**config.mk**
```make
export PLATFORM = ihp-sg13g2
export DESIGN_NAME = clause_dispatcher_flat
export DESIGN_NICKNAME = d
export VERILOG_FILES = /design/src/rtl/sat_pkg.sv /design/src/rtl/clause_dispatcher_if.sv /design/src/rtl/clause_fifo.sv /design/src/rtl/clause_dispatcher.sv /design/src/flat_wrapper.sv
export SDC_FILE = /design/constraint.sdc
export NUM_CORES = 1
export LEC_CHECK = 0
export ABC_AREA = 1
export BUFFER_PORTS_ARGS = -buffer_cell sg13g2_buf_4
export CORE_MARGIN = 20
export CORE_UTILIZATION = 55
export CTS_CLUSTER_DIAMETER = 100
export DETAILED_ROUTE_END_ITERATION = 8
export PLACE_DENSITY = 0.79
export REMOVE_ABC_BUFFERS = 1
export SETUP_SLACK_MARGIN = 0.2
export SLEW_MARGIN = 20
export SYNTH_ARGS = -nofsm -noshare
export SYNTH_HDL_FRONTEND = slang
export SYNTH_HIERARCHICAL = 1
export SYNTH_SLANG_ARGS = --single-unit
```
**constraint.sdc**
```tcl
create_clock -name clock -period 2.45 [get_ports clock]
set_clock_uncertainty 0.1 [all_clocks]
set_input_delay 0.1225 -clock clock [delete_from_list [all_inputs] [get_ports clock]]
set_output_delay 0.1225 -clock clock [all_outputs]
set_load 0.05 [all_outputs]
```
**src/rtl/sat_pkg.sv**
```systemverilog
// Shared clause types and dispatch-mode constants for the BCP front end.
package sat_pkg;
   localparam int DEF_CLAUSE_WIDTH = 4;
   localparam int DEF_ELEMENT_CNT  = 1024;

   // A literal is a variable index plus a sign bit.
   function automatic int lit_bits(input int element_cnt);
      return $clog2(element_cnt) + 1;
   endfunction

   localparam int DEF_LIT_BITS = lit_bits(DEF_ELEMENT_CNT);

   typedef logic [DEF_LIT_BITS-1:0]  lit_t;
   typedef lit_t [DEF_CLAUSE_WIDTH-1:0] clause_t;

   localparam int MODE_RR    = 0;
   localparam int MODE_FIXED = 1;
endpackage

```
**src/rtl/clause_dispatcher_if.sv**
```systemverilog
// Source-side handshake and engine-side grant bus of the clause dispatcher.
interface clause_dispatcher_if #(
   parameter int N_ENG = 4,
   parameter int CW    = 44
);
   logic             in_valid;
   logic [CW-1:0]    in_clause;
   logic             in_ready;
   logic [N_ENG-1:0] eng_full;
   logic [N_ENG-1:0] grant_out;
   logic [CW-1:0]    clause_out;

   modport master (output in_valid, in_clause, eng_full,
                   input  in_ready, grant_out, clause_out);
   modport slave  (input  in_valid, in_clause, eng_full,
                   output in_ready, grant_out, clause_out);
endinterface

```
**src/rtl/clause_fifo.sv**
```systemverilog
// Clause queue: DEPTH entries, pointers wrap naturally, full/empty from occupancy.
module clause_fifo #(
   parameter int W     = 44,
   parameter int DEPTH = 8
) (
   input  logic                   clock,
   input  logic                   reset_n,
   input  logic                   flush,
   input  logic                   push,
   input  logic                   pop,
   input  logic [W-1:0]           wdata,
   output logic [W-1:0]           head,
   output logic [$clog2(DEPTH):0] occupancy,
   output logic                   full,
   output logic                   empty
);
   localparam int AW = $clog2(DEPTH);

   logic [W-1:0]  mem [DEPTH];
   logic [AW-1:0] rd_ptr, wr_ptr;
   logic          do_push, do_pop;

   assign full    = (occupancy == (AW+1)'(DEPTH));
   assign empty   = (occupancy == '0);
   assign do_push = push && !full;
   assign do_pop  = pop && !empty;
   assign head    = mem[rd_ptr];

   always_ff @(posedge clock) begin
      if (do_push && !flush) mem[wr_ptr] <= wdata;
   end

   // Flush dominates any simultaneous push or pop.
   always_ff @(posedge clock or negedge reset_n) begin
      if (!reset_n) begin
         rd_ptr    <= '0;
         wr_ptr    <= '0;
         occupancy <= '0;
      end else if (flush) begin
         rd_ptr    <= '0;
         wr_ptr    <= '0;
         occupancy <= '0;
      end else begin
         if (do_push) wr_ptr <= wr_ptr + 1'b1;
         if (do_pop)  rd_ptr <= rd_ptr + 1'b1;
         occupancy <= occupancy + (AW+1)'(do_push) - (AW+1)'(do_pop);
      end
   end
endmodule

```
**src/rtl/clause_dispatcher.sv**
```systemverilog
// Buffers incoming clauses and hands each head clause to one non-full BCP engine
// per cycle, round-robin or fixed priority, as a registered one-cycle pulse.
module clause_dispatcher
   import sat_pkg::*;
#(
   parameter int N_ENG        = 4,
   parameter int CLAUSE_WIDTH = DEF_CLAUSE_WIDTH,
   parameter int ELEMENT_CNT  = DEF_ELEMENT_CNT,
   parameter int LIT_BITS     = lit_bits(ELEMENT_CNT),
   parameter int DEPTH        = 8,
   parameter int MODE         = MODE_RR
) (
   input  logic                   clock,
   input  logic                   reset_n,
   input  logic                   flush,
   clause_dispatcher_if.slave     bus,
   output logic [$clog2(DEPTH):0] occupancy,
   output logic [15:0]            stall_cnt
);
   localparam int CW = CLAUSE_WIDTH * LIT_BITS;

   logic [CW-1:0]    head, clause_q;
   logic [N_ENG-1:0] req, pick, base, grant_q;
   logic             full, empty, push;

   // Double-request subtract: lowest requester at or above base, wrapping.
   function automatic logic [N_ENG-1:0] pick_fn(input logic [N_ENG-1:0] r,
                                                input logic [N_ENG-1:0] b);
      logic [2*N_ENG-1:0] dbl, dif;
      dbl = {r, r};
      dif = dbl & ~(dbl - {{N_ENG{1'b0}}, b});
      if (MODE == MODE_FIXED) return r & (~r + 1'b1);
      return dif[N_ENG-1:0] | dif[2*N_ENG-1:N_ENG];
   endfunction

   assign req          = ~bus.eng_full & {N_ENG{!empty}};
   assign pick         = pick_fn(req, base);
   assign push         = bus.in_valid && !full;
   assign bus.in_ready = !full;
   assign bus.grant_out  = grant_q;
   assign bus.clause_out = clause_q;

   clause_fifo #(.W(CW), .DEPTH(DEPTH)) u_fifo (
      .clock     (clock),
      .reset_n   (reset_n),
      .flush     (flush),
      .push      (push),
      .pop       (|pick),
      .wdata     (bus.in_clause),
      .head      (head),
      .occupancy (occupancy),
      .full      (full),
      .empty     (empty)
   );

   always_ff @(posedge clock or negedge reset_n) begin
      if (!reset_n) begin
         grant_q   <= '0;
         clause_q  <= '0;
         base      <= {{(N_ENG-1){1'b0}}, 1'b1};
         stall_cnt <= '0;
      end else begin
         if (!empty && !(|req) && stall_cnt != 16'hFFFF) stall_cnt <= stall_cnt + 1'b1;
         // A flush drops the decision made this cycle; base is kept.
         if (flush) begin
            grant_q <= '0;
         end else begin
            grant_q <= pick;
            if (|pick) begin
               clause_q <= head;
               base     <= {pick[N_ENG-2:0], pick[N_ENG-1]};
            end
         end
      end
   end
endmodule

```
**src/flat_wrapper.sv**
```systemverilog
// flat-port wrapper written by rule: the top's interface ports become plain ports
module clause_dispatcher_flat import sat_pkg::*;
#(
   parameter int N_ENG        = 4,
   parameter int CLAUSE_WIDTH = DEF_CLAUSE_WIDTH,
   parameter int ELEMENT_CNT  = DEF_ELEMENT_CNT,
   parameter int LIT_BITS     = lit_bits(ELEMENT_CNT),
   parameter int DEPTH        = 8,
   parameter int MODE         = MODE_RR
)
  (clock, reset_n, flush, occupancy, stall_cnt, bus_in_valid, bus_in_clause, bus_eng_full, bus_in_ready, bus_grant_out, bus_clause_out);
  clause_dispatcher_if #(.N_ENG(N_ENG), .CW(($bits(clause_t)))) bus_i ();
  input  logic clock;
  input  logic reset_n;
  input  logic flush;
  output logic [$clog2(DEPTH):0] occupancy;
  output logic [15:0] stall_cnt;
  input wire logic [$bits(bus_i.in_valid)-1:0] bus_in_valid;
  input wire logic [$bits(bus_i.in_clause)-1:0] bus_in_clause;
  input wire logic [$bits(bus_i.eng_full)-1:0] bus_eng_full;
  output wire logic [$bits(bus_i.in_ready)-1:0] bus_in_ready;
  output wire logic [$bits(bus_i.grant_out)-1:0] bus_grant_out;
  output wire logic [$bits(bus_i.clause_out)-1:0] bus_clause_out;
  assign bus_i.in_valid = bus_in_valid;
  assign bus_i.in_clause = bus_in_clause;
  assign bus_i.eng_full = bus_eng_full;
  assign bus_in_ready = bus_i.in_ready;
  assign bus_grant_out = bus_i.grant_out;
  assign bus_clause_out = bus_i.clause_out;
  clause_dispatcher #(.N_ENG(N_ENG), .CLAUSE_WIDTH(CLAUSE_WIDTH), .ELEMENT_CNT(ELEMENT_CNT), .LIT_BITS(LIT_BITS), .DEPTH(DEPTH), .MODE(MODE)) u_core (.clock(clock), .reset_n(reset_n), .flush(flush), .bus(bus_i), .occupancy(occupancy), .stall_cnt(stall_cnt));
endmodule
```
==> results of run 1 <==
[cell families (layout without fill, tap and decap cells)]
kind of cell / count (synthesis) / after routing / share of synthesized area
buffers and inverters: 323 / 694 / 0.0661
and+or+nand+nor: 981 / 981 / 0.217
other: 1 / 352 / 0.000196
DFF: 430 / 430 / 0.568
xor gates and xnor gates: 12 / 12 / 0.00470
AOI/OAI and AO/OA: 582 / 582 / 0.143
muxes: 1 / 1 / 0.000489
[worst register-to-register path, delay by kind of cell (launching register included)]
kind	cells	stage delay, ns
buf+inv	25	1.71
flops	1	0.21
simple gates	2	0.15
[final cells by class]
type,instances,area [µm²],share of cell area
inverter,160,885,0.0194
clock inverter,1,7.26,0.000159
multi-input combinational,1576,13600,0.299
tie,352,2550,0.0561
sequential,430,21100,0.463
clock buffer,65,2750,0.0604
timing repair buffer,468,4680,0.103
[layer usage]
metal   share of wire  routed length (µm)  vias to the layer above  global-route usage
Metal4          0.060                4660                       10             0.00651
Metal2           0.51               39400                     8064               0.270
Metal1              -                   -                     9040                   -
Metal3           0.43               33000                      635               0.170
Metal5        0.00042                  32                        -                   0
[worst paths after layout]
| kind | to | slack [ns] | depth (start not counted) |
|---|---|---|---|
| min in group asynchronous | u_core/u_fifo/occupancy[1]$_DFF_PN0_ | 0.27 | 2 |
| max | u_core/u_fifo/occupancy[0]$_DFF_PN0_ | 0.13 | 27 |
| min | u_core/u_fifo/mem[6][37]$_DFFE_PP_ | 0.02 | 3 |
| min reg2reg | u_core/u_fifo/mem[2][27]$_DFFE_PP_ | 0.18 | 2 |
| max reg2reg | u_core/u_fifo/occupancy[0]$_DFF_PN0_ | 0.13 | 27 |
| max in group asynchronous | u_core/bus.clause_out[2]$_DFFE_PN0P_ | 1.24 | 5 |
[sequential cells by signal (all words and copies together) (netlist names)]
name	cells
u_core/bus.grant_out	4
u_core/u_fifo/mem	352
u_core/stall_cnt	16
u_core/base	4
u_core/u_fifo/occupancy	4
u_core/bus.clause_out	44
u_core/u_fifo/wr_ptr	3
u_core/u_fifo/rd_ptr	3
[cells in the mapped netlist (all sizes together)]
master  count  area share
nand3     151       0.037
nor2b      23      0.0056
nor3       11      0.0033
or2         1     0.00024
dfrbpq    430        0.57
nand3b     36       0.012
and2        6      0.0015
nand4       3     0.00088
xnor2       8      0.0031
xor2        4      0.0016
a21oi     116       0.028
mux2        1     0.00049
buf       163       0.042
nand2     525        0.10
o21ai     459        0.11
a22oi       7      0.0020
tiehi       1     0.00020
nand2b    165       0.040
nor2       60       0.012
inv       160       0.024
[through the flow]
stage,total power [W],hold slack [ns],cell area [µm²]
after floorplan,0.0159,0.0784,38000
after global placement,0.0175,0.175,41800
after detailed placement,0.0178,0.179,41800
after CTS,0.0235,0.00144,45200
after global routing,0.0246,0.00873,45600
final,0.0237,0.0239,45600
[repair_timing]
action | 4_1_cts | 5_1_grt
setup endpoints to repair | 46 | 55
resized for setup | 9 | 17
hold buffers | 37 | 0
pin swaps | 3 | 12
setup buffers | 12 | 38
endpoints found under the hold margin | 181 | 0
[power by group through the flow]
stage | Clock (W) | Sequential [W] | Combinational (W)
finish | 0.00557 | 0.0126 | 0.00557
global route | 0.00582 | 0.0127 | 0.00612
CTS | 0.00559 | 0.0126 | 0.00529
detailed placement | 0 | 0.0127 | 0.00515
global placement | 0 | 0.0126 | 0.00494
floorplan | 0 | 0.0129 | 0.00292
==> results_dict.tcl, run 1 <==
set metrics [dict create \
    ant_nets 0 \
    track_usage 0.109 \
    core-area_um2 65600 \
    tap_cells 0 \
    crit_required_ns 2.55 \
    num_rows 67 \
    setup_violations 0 \
    yosys_warnings 5 \
    die_y_um 300 \
    switching_share 0.260 \
    final_cell_mix "nand2_1 (504), o21ai_1 (459), dfrbpq_1 (426)" \
    cpMaxStageDelayCell "dfrbpq_2" \
    slew_violations 0 \
    ys_seq_area_frac 0.568 \
    vias 17700 \
    cp-end-kind "flop" \
    place.gp.congestion 0.505 \
    drtIter0Drc 1158 \
    r2r-start "u_core/u_fifo/occupancy[0]$_DFF_PN0_" \
    drive_above_1_share 0.0832 \
    startpoint_type "flop" \
    area_growth_pct 22.9 \
    cts_buffers 63 \
    final_common_cell "nand2_1" \
    leakagePower_nw 1550 \
    place_hpwl_um 56600 \
    cts_buffer_depth 3 \
    grt_max_degree 9 \
    rsz0062_at_grt "yes" \
    grt_pass1_vias 17500 \
    power_density_nw_per_um2 521 \
    cts.sinks 430 \
    syn_area_per_cell_um2 15.9 \
    setup_ws_ns 0.131 \
    io_buffers 120 \
    fmax_mhz 431 \
    overflow 0 \
    vias_per_cell 5.82 \
    internal_power_w 0.0176 \
    hold_violations 0 \
    num-nets-final 3103 \
    seqPwrFrac 0.530 \
    insertion_delay_ns 0.35 \
    netlist_area_um2 37100 \
    htree_levels 3 \
    dieArea_um2 89800 \
    drc 0 \
    cp_common_cell "buf_1" \
    cp.arrival_ns 2.42 \
    ir_drop_mv 19.4 \
    critPathBufInv 25 \
    netlist_instances 2330 \
    worst_pin_slew_ns 0.600 \
    wirelength_um 77100 \
    fin_util 0.694 \
    pre_cts_slack_ns -0.0000995 \
    diodes 0 \
    outcome "finished clean" \
    crit_path_max_incr_delay_ns 0.21 \
    switching_power_w 0.00616 \
    start_util 0.565 \
    crit_family "buffers and inverters" \
    min_path_type "primary input to flop" \
    cap_violations 0 \
    ys_types 28 \
    post_layout_nonfiller_instances 3052 \
    grt_first_pass_wirelength_um 118000 \
    nFillCells 3070 \
    wl_per_cell_um 25.3 \
    cp_max_fo 4 \
    cts_tree "done" \
    fin_crit_sh 0.946 \
    cts.clk_slew.worst_paths_ns 0.03 \
    antenna_found_initial 0 \
    drv_fanout 0 \
    root_buffer "buf_8" \
    p_comb_frac 0.235 \
    fin_crit_ns 2.32 \
    dpl.cell_count 2899 \
    io_pins 121 \
    firstDrtPassIters 6 \
    ys_ff_latch 430 \
    slew_headroom 0.761 \
    die_w_um 300 \
    worstHoldStart "bus_in_clause[37]" \
    p_clk_frac 0.235 \
    fin_setup_tns_ns 0 \
    startpoint "u_core/u_fifo/occupancy[0]$_DFF_PN0_" \
    path_class "flop to flop" \
]
Note: power is estimated with default switching activity, not from simulation.
==> run 2, diff against run 1 <==
==> constraint.sdc (replaced) <==
create_clock -name clock -period 2.7 [get_ports clock]
set_clock_uncertainty 0.1 [all_clocks]
set_input_delay 0.135 -clock clock [delete_from_list [all_inputs] [get_ports clock]]
set_output_delay 0.135 -clock clock [all_outputs]
set_load 0.05 [all_outputs]
==> run 2 against run 1 <==
Compared with the run above:
- worst hold slack lost 0.0064 ns
- die area is the same
- wire length shrank 2.5%
- non-clock buffer count shrank 83
- critical path depth shrank 3
- critical endpoint is now u_core/u_fifo/occupancy[3]$_DFF_PN0_
==> results_dict.tcl, run 2 (synthesis gave the netlist of run 1 again) <==
set metrics [dict create \
    outcome "finished clean" \
    ant_nets 0 \
    start_util 0.565 \
    root_buffer "buf_8" \
    cts_tree "done" \
    io_buffers 120 \
    leakagePower_nw 1590 \
    grt_first_pass_wirelength_um 115000 \
    hold_violations 0 \
    drtIter0Drc 1174 \
    drv_fanout 0 \
    dieArea_um2 89800 \
    grt_pass1_vias 16900 \
    path_cells "nor2_2, nand2_1, inv_2, inv_1, nand2_2, nor2_2, inv_1, o21ai_1, nand2_1, nand3_1, nand2_1, o21ai_1, nand2_1, nor2_1, nand2_2, inv_1, a21oi_2, nand2_1, nand2_1, nand2_1, nand3_1, nand2_1, nand2_1, nor2b_1" \
    cts.clk_slew.worst_paths_ns 0.03 \
    firstDrtPassIters 4 \
    cts_buffers 63 \
    final_area_um2 44700 \
    rsz0062_at_grt "no" \
    diodes 0 \
    htree_levels 3 \
    final_cell_mix "nand2_1 (509), o21ai_1 (459), dfrbpq_1 (428)" \
    worst_pin_slew_ns 0.592 \
    place.gp.congestion 0.500 \
    cap_violations 0 \
    io_pins 121 \
    cts.sinks 430 \
    place_hpwl_um 56300 \
    slew_violations 0 \
    fin_crit_sh 0.866 \
    final_common_cell "nand2_1" \
    drive_above_1_share 0.0788 \
    track_usage 0.107 \
    crit_family "simple AND/OR/NAND/NOR gates" \
    crit_required_ns 2.82 \
    critPathBufInv 4 \
    cp-end-kind "flop" \
    vias_per_cell 5.87 \
    finalPower_w 0.0212 \
    setup_violations 0 \
    area_growth_pct 20.5 \
    antenna_found_initial 0 \
    cpMaxStageDelayCell "dfrbpq_1" \
    wl_per_cell_um 25.3 \
    insertion_delay_ns 0.35 \
    overflow 0 \
    largest_reg_flops 352 \
    num_rows 67 \
    ir_drop_mv 16.3 \
    fmax_mhz 428 \
    core-area_um2 65600 \
    placed_cell_area_um2 41600 \
    min_path_type "primary input to flop" \
    fin_setup_tns_ns 0 \
    wirelength_um 75100 \
    die_y_um 300 \
    cp.arrival_ns 2.46 \
    tap_cells 0 \
    path_class "flop to flop" \
    startpoint_type "flop" \
    crit_path_max_incr_delay_ns 0.23 \
    power_density_nw_per_um2 475 \
    cp_common_cell "nand2_1" \
    die_w_um 300 \
    fin_crit_ns 2.34 \
    slew_headroom 0.764 \
    cts_buffer_depth 3 \
    vias 17400 \
    cp_max_fo 5 \
    fin_util 0.680 \
    grt_max_degree 9 \
    largest-register "u_core/u_fifo/mem" \
    drc 0 \
    whs_ns 0.0175 \
    num-nets-final 3020 \
]
## run 2: cell types whose count changed in the layout (fill, tap and decap cells not counted), sizes merged
cell	delta
buf	-59
dlygate4sd3	-24
## run 2: cell type report
class / instances / area (µm²)
Clock buffer: 65 / 2750
Sequential cell: 430 / 21100
Clock inverter: 1 / 7.26
Fill cell: 3113 / 21000
Inverter: 160 / 880
Timing Repair Buffer: 385 / 3810
Tie cell: 352 / 2550
Multi-Input combinational cell: 1576 / 13600
## run 2: power breakdown
part           internal (W)  switching (W)
Sequential           0.0108       0.000640
Combinational       0.00175        0.00299
Clock               0.00324        0.00179
## run 2: repair_timing
item                                   4_1_cts  5_1_grt
gates resized for setup                      0       13
setup endpoints to repair                    0       49
hold buffers                                12        1
setup buffers                                0        3
endpoints found under the hold margin       36        1
## run 2: through the flow
| stage | setup WS [ns] | std cells |
|---|---|---|
| floorplan | -1.69 | 2518 |
| finish | 0.363 | 2969 |
| CTS | 0.223 | 2965 |
| global placement | 0.490 | 2887 |
| detailed placement | 0.245 | 2887 |
| global route | 0.135 | 2969 |
## run 2: worst paths after layout
path	startpoint	endpoint	slack, ns	cells past startpoint
min reg2reg	u_core/u_fifo/mem[5][8]$_DFFE_PP_	u_core/u_fifo/mem[5][8]$_DFFE_PP_	0.19	2
max reg2reg	u_core/u_fifo/occupancy[0]$_DFF_PN0_	u_core/u_fifo/occupancy[3]$_DFF_PN0_	0.36	24
min	bus_in_clause[8]	u_core/u_fifo/mem[1][8]$_DFFE_PP_	0.02	3
max	u_core/u_fifo/occupancy[0]$_DFF_PN0_	u_core/u_fifo/occupancy[3]$_DFF_PN0_	0.36	24
max in group asynchronous	reset_n	u_core/bus.clause_out[29]$_DFFE_PN0P_	1.39	5
min in group asynchronous	reset_n	u_core/bus.clause_out[6]$_DFFE_PN0P_	0.28	2
## run 2: metal layers
metal   track usage  wire length, µm  up-vias
Metal5            0                0        -
Metal4      0.00201             3670        0
Metal3        0.163            32200      557
Metal2        0.273            39200     7992
Metal1            -                -     8888
## run 2: worst reg2reg max path, stage by stage (launching register included)
cell and delay, ns:
dfrbpq_1 0.23, nor2_2 0.08, nand2_1 0.07, inv_2 0.06, inv_1 0.06, nand2_2 0.09, nor2_2 0.10, inv_1 0.05
o21ai_1 0.06, nand2_1 0.09, nand3_1 0.05, nand2_1 0.11, o21ai_1 0.16, nand2_1 0.12, nor2_1 0.10, nand2_2 0.09
inv_1 0.06, a21oi_2 0.04, nand2_1 0.06, nand2_1 0.06, nand2_1 0.07, nand3_1 0.12, nand2_1 0.06, nand2_1 0.05
nor2b_1 0.07
==> run 3, diff against run 2 <==
--- a/config.mk
+++ b/config.mk
@@ -6,12 +6,12 @@
 export NUM_CORES = 1
 export LEC_CHECK = 0
 export ABC_AREA = 1
-export BUFFER_PORTS_ARGS = -buffer_cell sg13g2_buf_4
 export CORE_MARGIN = 20
 export CORE_UTILIZATION = 55
 export CTS_CLUSTER_DIAMETER = 100
 export DETAILED_ROUTE_END_ITERATION = 8
-export PLACE_DENSITY = 0.79
+export DONT_BUFFER_PORTS = 1
+export PLACE_DENSITY = 0.8
 export REMOVE_ABC_BUFFERS = 1
 export SETUP_SLACK_MARGIN = 0.2
 export SLEW_MARGIN = 20
==> constraint.sdc (replaced) <==
create_clock -name clock -period 2.1 [get_ports clock]
set_clock_uncertainty 0.1 [all_clocks]
set_input_delay 0.105 -clock clock [delete_from_list [all_inputs] [get_ports clock]]
set_output_delay 0.105 -clock clock [all_outputs]
set_load 0.05 [all_outputs]
==> run 3 against run 2 <==
Compared with the run above:
- the flow now finishes with violations (fanout limit, setup timing)
- cell count about the same
- largest power group unchanged
- critical endpoint unchanged
- critical path type unchanged
- global-route usage about the same
- combinational power increased by 45%
==> results_dict.tcl, run 3 (synthesis gave the netlist of run 1 again) <==
set metrics [dict create \
    io_pins 121 \
    pre_cts_slack_ns -0.169 \
    antenna_found_initial 0 \
    final_area_um2 45400 \
    hold_violations 0 \
    htree_levels 3 \
    min_path_type "primary input to flop" \
    root_buffer "buf_8" \
    dpl.cell_count 2788 \
    path_class "flop to flop" \
    outcome "finished, violations left" \
    rsz0062_at_grt "yes" \
    cp.arrival_ns 2.33 \
    cp_max_fo 5 \
    start_util 0.565 \
    num-nets-final 3022 \
    die_y_um 300 \
    leakagePower_nw 1570 \
    post_layout_nonfiller_instances 2971 \
    crit_required_ns 2.22 \
    die_w_um 300 \
    fin_setup_tns_ns -0.470 \
    setup_ws_ns -0.101 \
    cts_buffers 64 \
    overflow 0 \
    drtIter0Drc 1022 \
    placed_cell_area_um2 40300 \
    route.metal3.wl_um 32300 \
    wl_metal4_um 3950 \
    area_growth_pct 22.4 \
    insertion_delay_ns 0.35 \
    grt_pass1_vias 17100 \
    vias 17500 \
    diodes 0 \
    place.gp.congestion 0.501 \
    cts.clk_slew.worst_paths_ns 0.03 \
    final_common_cell "o21ai_1" \
    tap_cells 0 \
    firstDrtPassIters 5 \
    cts.sinks 430 \
    violations "fanout limit, setup timing" \
    place_hpwl_um 54300 \
    num_rows 67 \
    cap_violations 0 \
    largest_reg_flops 352 \
    cts_buffer_depth 3 \
    setup_violations 15 \
    drv_fanout 2 \
    startpoint_type "flop" \
    largest-register "u_core/u_fifo/mem" \
    wl_per_cell_um 25.7 \
    drive_above_1_share 0.107 \
    track_usage 0.106 \
    wl_metal2_um 40000 \
    ir_drop_mv 27.9 \
    slew_violations 0 \
    cts_tree "done" \
    vias_per_cell 5.90 \
    grt_max_degree 79 \
    drc 0 \
    grt_first_pass_wirelength_um 115000 \
    core-area_um2 65600 \
    io_buffers 0 \
    finalPower_w 0.0286 \
    slew_headroom 0.747 \
    cp-end-kind "flop" \
    fin_crit_sh 1.05 \
    fin_crit_ns 2.20 \
    final_cell_mix "o21ai_1 (459), dfrbpq_1 (427), nand2_1 (422)" \
    wirelength_um 76300 \
    ant_nets 0 \
    worst_pin_slew_ns 0.634 \
    fmax_mhz 454 \
    power_density_nw_per_um2 631 \
    dieArea_um2 89800 \
]
run 3: cell count changes in the layout (fill, tap and decap cells not counted), moves of 3 or more:
cell | previous run | this run
nor2_2 | 9 | 15
buf_8 | 9 | 17
inv_2 | 6 | 9
buf_16 | 56 | 69
nand2_2 | 16 | 103
buf_1 | 241 | 227
dlygate4sd3_1 | 13 | 51
inv_1 | 155 | 149
nor2_1 | 51 | 45
buf_4 | 121 | 17
inv_4 | 0 | 3
nand2_1 | 509 | 422
buf_2 | 10 | 71
run 3: worst paths after layout:
kind	startpoint	cells past startpoint	slack [ns]	endpoint
max in group asynchronous	reset_n	2	0.96	u_core/bus.clause_out[3]$_DFFE_PN0P_
hold reg to reg	u_core/u_fifo/mem[2][35]$_DFFE_PP_	2	0.18	u_core/u_fifo/mem[2][35]$_DFFE_PP_
setup / recovery	u_core/u_fifo/occupancy[0]$_DFF_PN0_	23	-0.10	u_core/u_fifo/occupancy[3]$_DFF_PN0_
hold / removal	bus_eng_full[3]	5	0.06	u_core/base[0]$_DFFE_PN1P_
setup reg to reg	u_core/u_fifo/occupancy[0]$_DFF_PN0_	23	-0.10	u_core/u_fifo/occupancy[3]$_DFF_PN0_
min in group asynchronous	reset_n	1	0.72	u_core/bus.clause_out[39]$_DFFE_PN0P_
run 3: repair_timing:
action	in CTS	in global routing
setup buffers	40	22
hold endpoints to repair	453	65
endpoints found under the setup margin	102	217
pin swaps	16	20
resized for setup	43	162
hold buffers	50	2
run 3: power breakdown:
group | switching [W] | total [W] | internal, W
Sequential | 0.00132 | 0.0152 | 0.0139
Combinational | 0.00386 | 0.00686 | 0.00300
Clock | 0.00231 | 0.00654 | 0.00423
Total | 0.00749 | 0.0286 | 0.0211
run 3: worst max-delay path, cell delays in order, from the launching register on:
cell and delay, ns:
dfrbpq_2 0.19, nor2_2 0.08, nand2_2 0.09, inv_4 0.06
nor2_2 0.05, nor2_2 0.10, inv_2 0.05, a21oi_2 0.10
nand2_2 0.07, nand3_1 0.07, nand3_1 0.14, nand2_1 0.09
nand2_2 0.07, nand2_2 0.05, nor2_2 0.04, nand2_2 0.07
inv_2 0.04, a21oi_2 0.10, nand3_1 0.14, buf_1 0.11
nand2b_1 0.06, nand2_1 0.07, nand2_1 0.04, nor2b_1 0.09
run 3: metal layers:
layer / up-vias / share of wire / global-route usage
Metal5: - / 0.000092 / 0
Metal4: 4 / 0.052 / 0.00531
Metal3: 593 / 0.42 / 0.164
Metal2: 8030 / 0.52 / 0.266
Metal1: 8889 / - / -
run 3: cell type report:
type                       count  area (µm²)
timing repair buffer         386        4100
clock inverter                 1        10.9
fill                        2989       20300
clock buffer                  66        2800
sequential                   430       21100
tie                          352        2550
multi-input combinational   1576       13900
inverter                     160         898
run 3: metrics by stage:
step                utilization  hold WS [ns]
finish                    0.691        0.0604
floorplan                     -        0.0609
global route              0.691        0.0412
global placement          0.613        0.0709
CTS                       0.675        -0.207
detailed placement        0.613        0.0711
